File: config.mk
export PLATFORM = asap7
export DESIGN_NAME = modred_stream_ctrl
export DESIGN_NICKNAME = d
export VERILOG_FILES = /design/src/rtl/modred_stream_ctrl.sv
export SDC_FILE = /design/constraint.sdc
export NUM_CORES = 1
export LEC_CHECK = 0
export ABC_AREA = 1
export CORE_AREA = 1 1 39.9 40.1
export CORNER = BC
export DETAILED_ROUTE_END_ITERATION = 8
export DIE_AREA = 0 0 40.9 41.1
export DONT_BUFFER_PORTS = 1
export GPL_TIMING_DRIVEN = 1
export MAX_ROUTING_LAYER = M5
export PLACE_DENSITY = 0.62
export SYNTH_ARGS = -nofsm -noshare
export SYNTH_HDL_FRONTEND = slang
export SYNTH_SLANG_ARGS = --single-unit
File: constraint.sdc
# times in ps, capacitances in fF
create_clock -name clk_i -period 440 [get_ports clk_i]
set_clock_uncertainty 10 [all_clocks]
set_input_delay 88 -clock clk_i [delete_from_list [all_inputs] [get_ports clk_i]]
set_output_delay 88 -clock clk_i [all_outputs]
set_load 0.5 [all_outputs]
File: src/rtl/modred_stream_ctrl.sv
// Streaming wrapper around the Barrett reducer: operand issue with credit-based flow control,
// modulus configuration holding, and an output FIFO that absorbs every non-stallable result.
module modred_stream_ctrl #(
    parameter int DATA_LENGTH = 64,
    parameter int FIFO_DEPTH  = 8,
    parameter int CNT_W       = $clog2(FIFO_DEPTH) + 1
) (
    input  logic                   clk_i,
    input  logic                   rst_ni,
    input  logic                   cfg_we_i,
    input  logic [DATA_LENGTH-1:0] cfg_q_i,
    input  logic [DATA_LENGTH-1:0] cfg_q_bl_i,
    input  logic [DATA_LENGTH-1:0] cfg_mu_i,
    input  logic                   s_valid_i,
    output logic                   s_ready_o,
    input  logic [DATA_LENGTH-1:0] s_data_i,
    output logic                   start_o,
    output logic [DATA_LENGTH-1:0] x_o,
    output logic [DATA_LENGTH-1:0] q_o,
    output logic [DATA_LENGTH-1:0] q_bl_o,
    output logic [DATA_LENGTH-1:0] mu_o,
    input  logic                   res_valid_i,
    input  logic [DATA_LENGTH-1:0] res_data_i,
    output logic                   m_valid_o,
    input  logic                   m_ready_i,
    output logic [DATA_LENGTH-1:0] m_data_o,
    output logic                   busy_o,
    output logic                   err_o
);
    localparam int PTR_W = (FIFO_DEPTH > 1) ? $clog2(FIFO_DEPTH) : 1;
    localparam logic [CNT_W:0]   DEPTH_EXT = (CNT_W + 1)'(FIFO_DEPTH);
    localparam logic [CNT_W-1:0] DEPTH_CNT = CNT_W'(FIFO_DEPTH);

    logic                   cfg_loaded_q, cfg_loaded_d;
    logic [DATA_LENGTH-1:0] q_q, q_d, q_bl_q, q_bl_d, mu_q, mu_d;
    logic                   start_q, start_d;
    logic [DATA_LENGTH-1:0] x_q, x_d;
    logic [CNT_W-1:0]       in_flight_q, in_flight_d;
    logic [CNT_W-1:0]       count_q, count_d;
    logic [PTR_W-1:0]       wr_ptr_q, wr_ptr_d, rd_ptr_q, rd_ptr_d;
    logic                   err_q, err_d;
    logic [DATA_LENGTH-1:0] mem_q [FIFO_DEPTH];

    logic           busy, s_ready, issue, res_hit, full, push, pop, cfg_ok;
    logic [CNT_W:0] occ;

    always_comb begin
        busy    = (in_flight_q != '0) || (count_q != '0);
        // Every issued operand owns a slot: in-flight results plus queued results never exceed depth.
        occ     = {1'b0, in_flight_q} + {1'b0, count_q};
        s_ready = cfg_loaded_q && (occ < DEPTH_EXT);
        issue   = s_valid_i && s_ready;
        res_hit = res_valid_i && (in_flight_q != '0);
        full    = (count_q == DEPTH_CNT);
        push    = res_hit && !full;
        pop     = (count_q != '0) && m_ready_i;
        cfg_ok  = cfg_we_i && !busy;
    end

    always_comb begin
        cfg_loaded_d = cfg_loaded_q | cfg_ok;
        q_d          = cfg_ok ? cfg_q_i    : q_q;
        q_bl_d       = cfg_ok ? cfg_q_bl_i : q_bl_q;
        mu_d         = cfg_ok ? cfg_mu_i   : mu_q;
        start_d      = issue;
        x_d          = issue ? s_data_i : x_q;
        in_flight_d  = in_flight_q + CNT_W'(issue) - CNT_W'(res_hit);
        count_d      = count_q + CNT_W'(push) - CNT_W'(pop);
        wr_ptr_d     = push ? wr_ptr_q + PTR_W'(1) : wr_ptr_q;
        rd_ptr_d     = pop  ? rd_ptr_q + PTR_W'(1) : rd_ptr_q;
        err_d        = err_q
                     | (cfg_we_i && busy)
                     | (res_valid_i && (in_flight_q == '0))
                     | (res_hit && full);
    end

    always_ff @(posedge clk_i or negedge rst_ni) begin
        if (!rst_ni) begin
            cfg_loaded_q <= 1'b0;
            q_q          <= '0;
            q_bl_q       <= '0;
            mu_q         <= '0;
            start_q      <= 1'b0;
            x_q          <= '0;
            in_flight_q  <= '0;
            count_q      <= '0;
            wr_ptr_q     <= '0;
            rd_ptr_q     <= '0;
            err_q        <= 1'b0;
        end else begin
            cfg_loaded_q <= cfg_loaded_d;
            q_q          <= q_d;
            q_bl_q       <= q_bl_d;
            mu_q         <= mu_d;
            start_q      <= start_d;
            x_q          <= x_d;
            in_flight_q  <= in_flight_d;
            count_q      <= count_d;
            wr_ptr_q     <= wr_ptr_d;
            rd_ptr_q     <= rd_ptr_d;
            err_q        <= err_d;
        end
    end

    // Storage needs no reset: an empty count makes stale entries invisible.
    always_ff @(posedge clk_i) begin
        if (push) begin
            mem_q[wr_ptr_q] <= res_data_i;
        end
    end

    assign s_ready_o = s_ready;
    assign start_o   = start_q;
    assign x_o       = x_q;
    assign q_o       = q_q;
    assign q_bl_o    = q_bl_q;
    assign mu_o      = mu_q;
    assign m_valid_o = (count_q != '0);
    assign m_data_o  = mem_q[rd_ptr_q];
    assign busy_o    = busy;
    assign err_o     = err_q;
endmodule
==> results of run 1 <==
-- flip-flops by register name, indices dropped and copies added (netlist names) --
register      flops
cfg_loaded_q      1
wr_ptr_q          3
mem_q           512
in_flight_q       4
rd_ptr_q          3
err_o             1
start_o           1
mu_o             64
q_o              64
count_q           4
q_bl_o           64
x_o              64
-- cells in the final DEF, fill, tap and decap left out, types with 32 or more instances in the layout --
master / instances
OA22x2: 48
DFFASRHQNx1: 273
BUFx3: 40
OAI21x1: 516
INVx1: 785
AO221x1: 97
DFFHQNx1: 512
AND3x1: 257
NAND2x1: 461
TIEHIx1: 273
OA21x2: 189
AO22x1: 32
AO21x1: 401
BUFx16f: 40
BUFx2: 238
NOR2x1: 35
-- routing by layer --
metal  routed length (µm)  up-vias  GRT usage (%)
M7                      0        -              -
M6                      0        0              -
M5                    570        0          2.367
M4                   1871      458          4.149
M3                   5949     2504          17.19
M2                   4764    19559          20.77
M1                      -    13099              -
-- cells by family (layout without fill, tap and decap cells) --
kind of cell / count (synthesis) / in the layout / share of synthesized area [%]
AOI/OAI and AO/OA: 1313 / 1313 / 27.30
xor gates and xnor gates: 10 / 10 / 0.3052
adders and majority gates: 2 / 2 / 0.07769
buffers and inverters: 1078 / 1171 / 11.04
DFF: 785 / 785 / 48.10
other: 1 / 273 / 0.008324
and+or+nand+nor: 780 / 780 / 13.17
-- critical path: stages (launching register included) --
cell,delay [ps]
DFFASRHQNx1,61
INVx3,15
BUFx6f,53
OA21x2,33
OA21x2,16
OA21x2,16
AO21x1,16
-- final timing paths --
path                            cells after the start  slack [ps]           end
worst max-delay path                                6          19   m_data_o[2]
worst min-delay path                                2           7       mu_o[5]
worst max register to register                      7          65     q_bl_o[6]
worst min register to register                      2          34  mem_q[0][24]
max in group asynchronous                           3         277      mu_o[60]
min in group clk_i                                  2           9        x_o[7]
-- metrics by stage --
stage / area [µm²] / hold WS, ps / cells / power [mW] / setup WS [ps]
after detailed placement: 532.9 / 33.33 / 4381 / 10.78 / 92.77
after floorplan: 537.4 / 31.19 / 4241 / 10.10 / 171.3
after global routing: 570.9 / 0.6813 / 4695 / 13.38 / 2.014
after CTS: 570.2 / 0.02841 / 4692 / 12.97 / 15.24
after global placement: 532.9 / 33.20 / 4381 / 10.74 / 95.65
final: 570.9 / 7.186 / 4695 / 12.90 / 19.21
-- where the power goes --
group          switching (mW)  internal [mW]
registers               0.417           4.63
clock network            1.03           1.11
logic                    3.31           2.40
-- cell type report --
type	instances	area, µm²	area share, %
clock buffer	66	16.99	2.975
timing repair buffer	305	25.82	4.523
tap	361	10.53	1.844
multi-input combinational	2105	215.1	37.68
inverter	788	34.53	6.047
sequential	785	252.8	44.28
clock inverter	12	3.193	0.5593
tie	273	11.94	2.092
-- what timing repair did --
item | 4_1_cts | 5_1_grt
setup buffers | 0 | 0
hold buffers | 233 | 1
hold endpoints to repair | 461 | 19
==> impl_metrics.toml, run 1 <==
[logic_synthesis]
synth.largest_area_cell = "DFFHQNx1"
synthArstFlopShare_pct = 34.78
ys_seq_area_share_pct = 48.10
yosys_warnings = 1
synth_common_cells = "INVx1 (787), OAI21x1 (516), DFFHQNx1 (512)"
synth_top_area_share_pct = 28.41
ys_ff_latch = 785
yosysUniqueCellTypes = 31
yosysMostFrequentCell = "INVx1"
netlist_area_um2 = 525.5
synth_ff_type = "DFFHQNx1"
syn_inst = 3969
synth_area_leaders = "DFFHQNx1 (28%), DFFASRHQNx1 (20%), OAI21x1 (11%)"
synth.avg_cell_area_um2 = 0.1324

[global_route]
grt_pass1_wl_um = 19090
grt_pass1_vias = 30587
grt_start_max_net_pins = 231
grt_use_total_pct = 11.76
overflow = 0

[place]
dp_hpwl_um = 8578
io_buffers = 0
place_congestion = 0.6581

[timing]
min_period_over_period_pct = 95.63
drv_slew = 0
final_hold_viol_count = 0
rsz0062_at_grt = "no"
period_needed_ps = 420.8
worst_pin_slew_ps = 208.3
fin_tns_setup_ps = 0
relSlewSlack_pct = 34.91
setup_viol = 0
fmax_mhz = 2377

[clock_tree]
cts-buffers-inserted = 43
clockBufferDepth = 3
htreeDepth = 2
clock-sinks = 785
clk_latency_ps = 83
root_buffer = "BUFx8"
clk_pin_slew_ps = 15
tritoncts = "built"

[critical_path]
required_ps = 342
arrival_ps = 323
critPathLaunch = "rd_ptr_q[0]"
worstSetupEndpointType = "output pin"
startpoint_type = "flop"
crit_type = "flop to output pin"
r2r_start = "count_q[1]"
cp_max_fo = 112

[routing]
drt_first_pass_iters = 4
ant_nets = 0
vias = 35620
finalWirelength_um = 13160
drc_errors = 0
routedWlPerCell_um = 2.802
via_per_inst = 7.587
drtIter0Drc = 799

[finish]
final_layout_size_suffix_gt1_share_pct = 15.07
fill_cells = 6906
diodes = 0
postLayoutCoreUtil_pct = 37.82
nets = 4629
syn_to_final_growth_pct = 8.643

[outcome]
outcome = "completed"

[floorplanning]
start_util_pct = 34.81
die-area_mm2 = 0.001681
num_rows = 144
coreArea_mm2 = 0.001510
die-width_um = 40.90
die_h_um = 41.10
io_pins = 651

[worst_hold_path]
hp-class = "input port to asynchronous set/reset pin"

[job]
drv_cap = 0

[pwr]
p_leak_nw = 291.9
powerDensity_mw_per_mm2 = 22600
ir_worst_vdd_mv = 10.41
No activity file was read; power rests on OpenSTA's default activity.
==> run 2, diff against run 1 <==
--- a/config.mk
+++ b/config.mk
@@ -6,14 +6,16 @@
 export NUM_CORES = 1
 export LEC_CHECK = 0
 export ABC_AREA = 1
-export CORE_AREA = 1 1 39.9 40.1
+export CELL_PAD_IN_SITES_DETAIL_PLACEMENT = 1
+export CELL_PAD_IN_SITES_GLOBAL_PLACEMENT = 1
+export CORE_AREA = 1 1 33.6 33.8
 export CORNER = BC
 export DETAILED_ROUTE_END_ITERATION = 8
-export DIE_AREA = 0 0 40.9 41.1
+export DIE_AREA = 0 0 34.6 34.8
 export DONT_BUFFER_PORTS = 1
 export GPL_TIMING_DRIVEN = 1
 export MAX_ROUTING_LAYER = M5
-export PLACE_DENSITY = 0.62
+export PLACE_DENSITY = 0.92
 export SYNTH_ARGS = -nofsm -noshare
 export SYNTH_HDL_FRONTEND = slang
 export SYNTH_SLANG_ARGS = --single-unit
==> run 2 against run 1 <==
Compared with the run above:
- sequential share of layout area up 1.8 points
- total power down 1.4%
- flip-flop and latch count unchanged
- combinational power down 0.9%
- worst hold slack better by 0.34 ps
- critical path depth unchanged
- core utilization up 14 points
- non-clock buffer count down 229
- clock-buffer cell count down 6
- maximum frequency down 1.6%
- largest cell class unchanged
- largest power group unchanged
==> impl_metrics.toml, run 2 (synthesis gave the netlist of run 1 again) <==
[critical_path]
crit_type = "flop to output pin"
cp_max_fo = 112
startpoint_type = "flop"
worstSetupEndpointType = "output pin"
required_ps = 342
arrival_ps = 330

[finish]
top_register = "mem_q"
fin_area_um2 = 549.2
final_layout_size_suffix_gt1_share_pct = 10.22
fill_cells = 6909
syn_to_final_growth_pct = 4.509
nets = 4398
regArea_um2 = 252.8
final_cell_mix = "INVx1 (786), OAI21x1 (516), DFFHQNx1 (512), NAND2x1 (461), AO21x1 (401)"
final_common_cell = "INVx1"
diodes = 0
largest_register_ffs = 512
multi_input_area_um2 = 215.1

[place]
dpl_cell_area_um2 = 531.4
place_congestion = 0.6340
io_buffers = 0
dp_hpwl_um = 8758

[clock_tree]
hold_buffers = 4
clk_latency_ps = 78
clock-sinks = 785
clockBufferDepth = 3
cts-buffers-inserted = 41
htreeDepth = 2
clk_pin_slew_ps = 18
cts_setup_buffers = 0
tritoncts = "built"
root_buffer = "BUFx8"

[routing]
ant_nets = 0
via_per_inst = 7.943
vias = 34982
drtIter0Drc = 919
finalWirelength_um = 13060
drt_first_pass_iters = 4
routedWlPerCell_um = 2.965
drc_errors = 0

[timing]
period_needed_ps = 427.6
min_period_over_period_pct = 97.19
drv_slew = 0
fin_tns_setup_ps = 0
final_hold_viol_count = 0
fmax_mhz = 2338
relSlewSlack_pct = 26.62
worst_pin_slew_ps = 234.8
setup_viol = 0
rsz0062_at_grt = "no"

[global_route]
overflow = 0
grt_pass1_vias = 32095
grt_start_max_net_pins = 195
grt_use_total_pct = 16.36
grt_pass1_wl_um = 19210

[floorplanning]
num_rows = 121
coreArea_mm2 = 0.001064
start_util_pct = 49.40
die-area_mm2 = 0.001204
die-width_um = 34.60
die_h_um = 34.80
io_pins = 651

[job]
drv_cap = 0

[pwr]
powerDensity_mw_per_mm2 = 23170
ir_worst_vdd_mv = 9.862
p_leak_nw = 279.7

[worst_hold_path]
hp-class = "input port to flop"

[outcome]
outcome = "completed"
run 2: changes by cell type in the layout (fill, tap and decap cells not counted), sizes merged:
cell	change
BUF	-235
CKINVDC	-6
INV	+8
run 2: final timing paths:
path                                startpoint            to  cells past startpoint  slack, ps
worst max-delay path               rd_ptr_q[0]  m_data_o[29]                      6         12
max in group asynchronous               rst_ni       q_o[51]                      2        327
min in group asynchronous               rst_ni       mu_o[8]                      2         12
worst min register to register    mem_q[0][10]  mem_q[0][10]                      2         34
worst min-delay path               cfg_q_i[57]       q_o[57]                      2          8
worst max register to register  in_flight_q[1]  mem_q[0][13]                      9         30
run 2: metrics by stage:
stage	setup slack (ps)	hold WS [ps]	util [%]	total power, mW	instances
floorplan	171.3	31.19	-	10.10	4241
global placement	94.59	33.22	49.95	10.66	4325
detailed placement	91.84	33.51	49.95	10.77	4325
CTS	20.99	0.9470	51.62	12.75	4403
global route	7.035	0.5585	51.62	13.15	4404
finish	12.36	7.522	51.62	12.72	4404
run 2: cell type report:
type | instances | area share (%)
repair buffers | 76 | 1.604
multi-input cells | 2105 | 39.17
inverters | 788 | 6.287
clock buffers | 60 | 2.854
clock inverters | 14 | 0.2708
tie cells | 273 | 2.174
flip-flops and latches | 785 | 46.03
well taps | 303 | 1.609
run 2: worst max-delay path, cell delays in order, from the launching register on:
cell,delay [ps]
DFFASRHQNx1,60
INVx3,12
BUFx6f,44
OA21x2,42
OA21x2,13
OA21x2,17
AO21x1,21
run 2: report_power, final:
part | internal [mW] | total, mW | leakage [nW] | switching [mW]
logic | 2.35 | 5.66 | 153 | 3.31
clock network | 1.02 | 1.99 | 16.4 | 0.975
registers | 4.63 | 5.07 | 110 | 0.438
total | 8.00 | 12.7 | 280 | 4.72
run 2: per-layer routing:
layer	wire (µm)	up-vias	track usage, %
M1	-	12635	-
M2	4303	19480	27.21
M3	6166	2363	24.92
M4	1836	504	5.294
M5	754	0	4.404
M6	0	0	-
M7	0	-	-
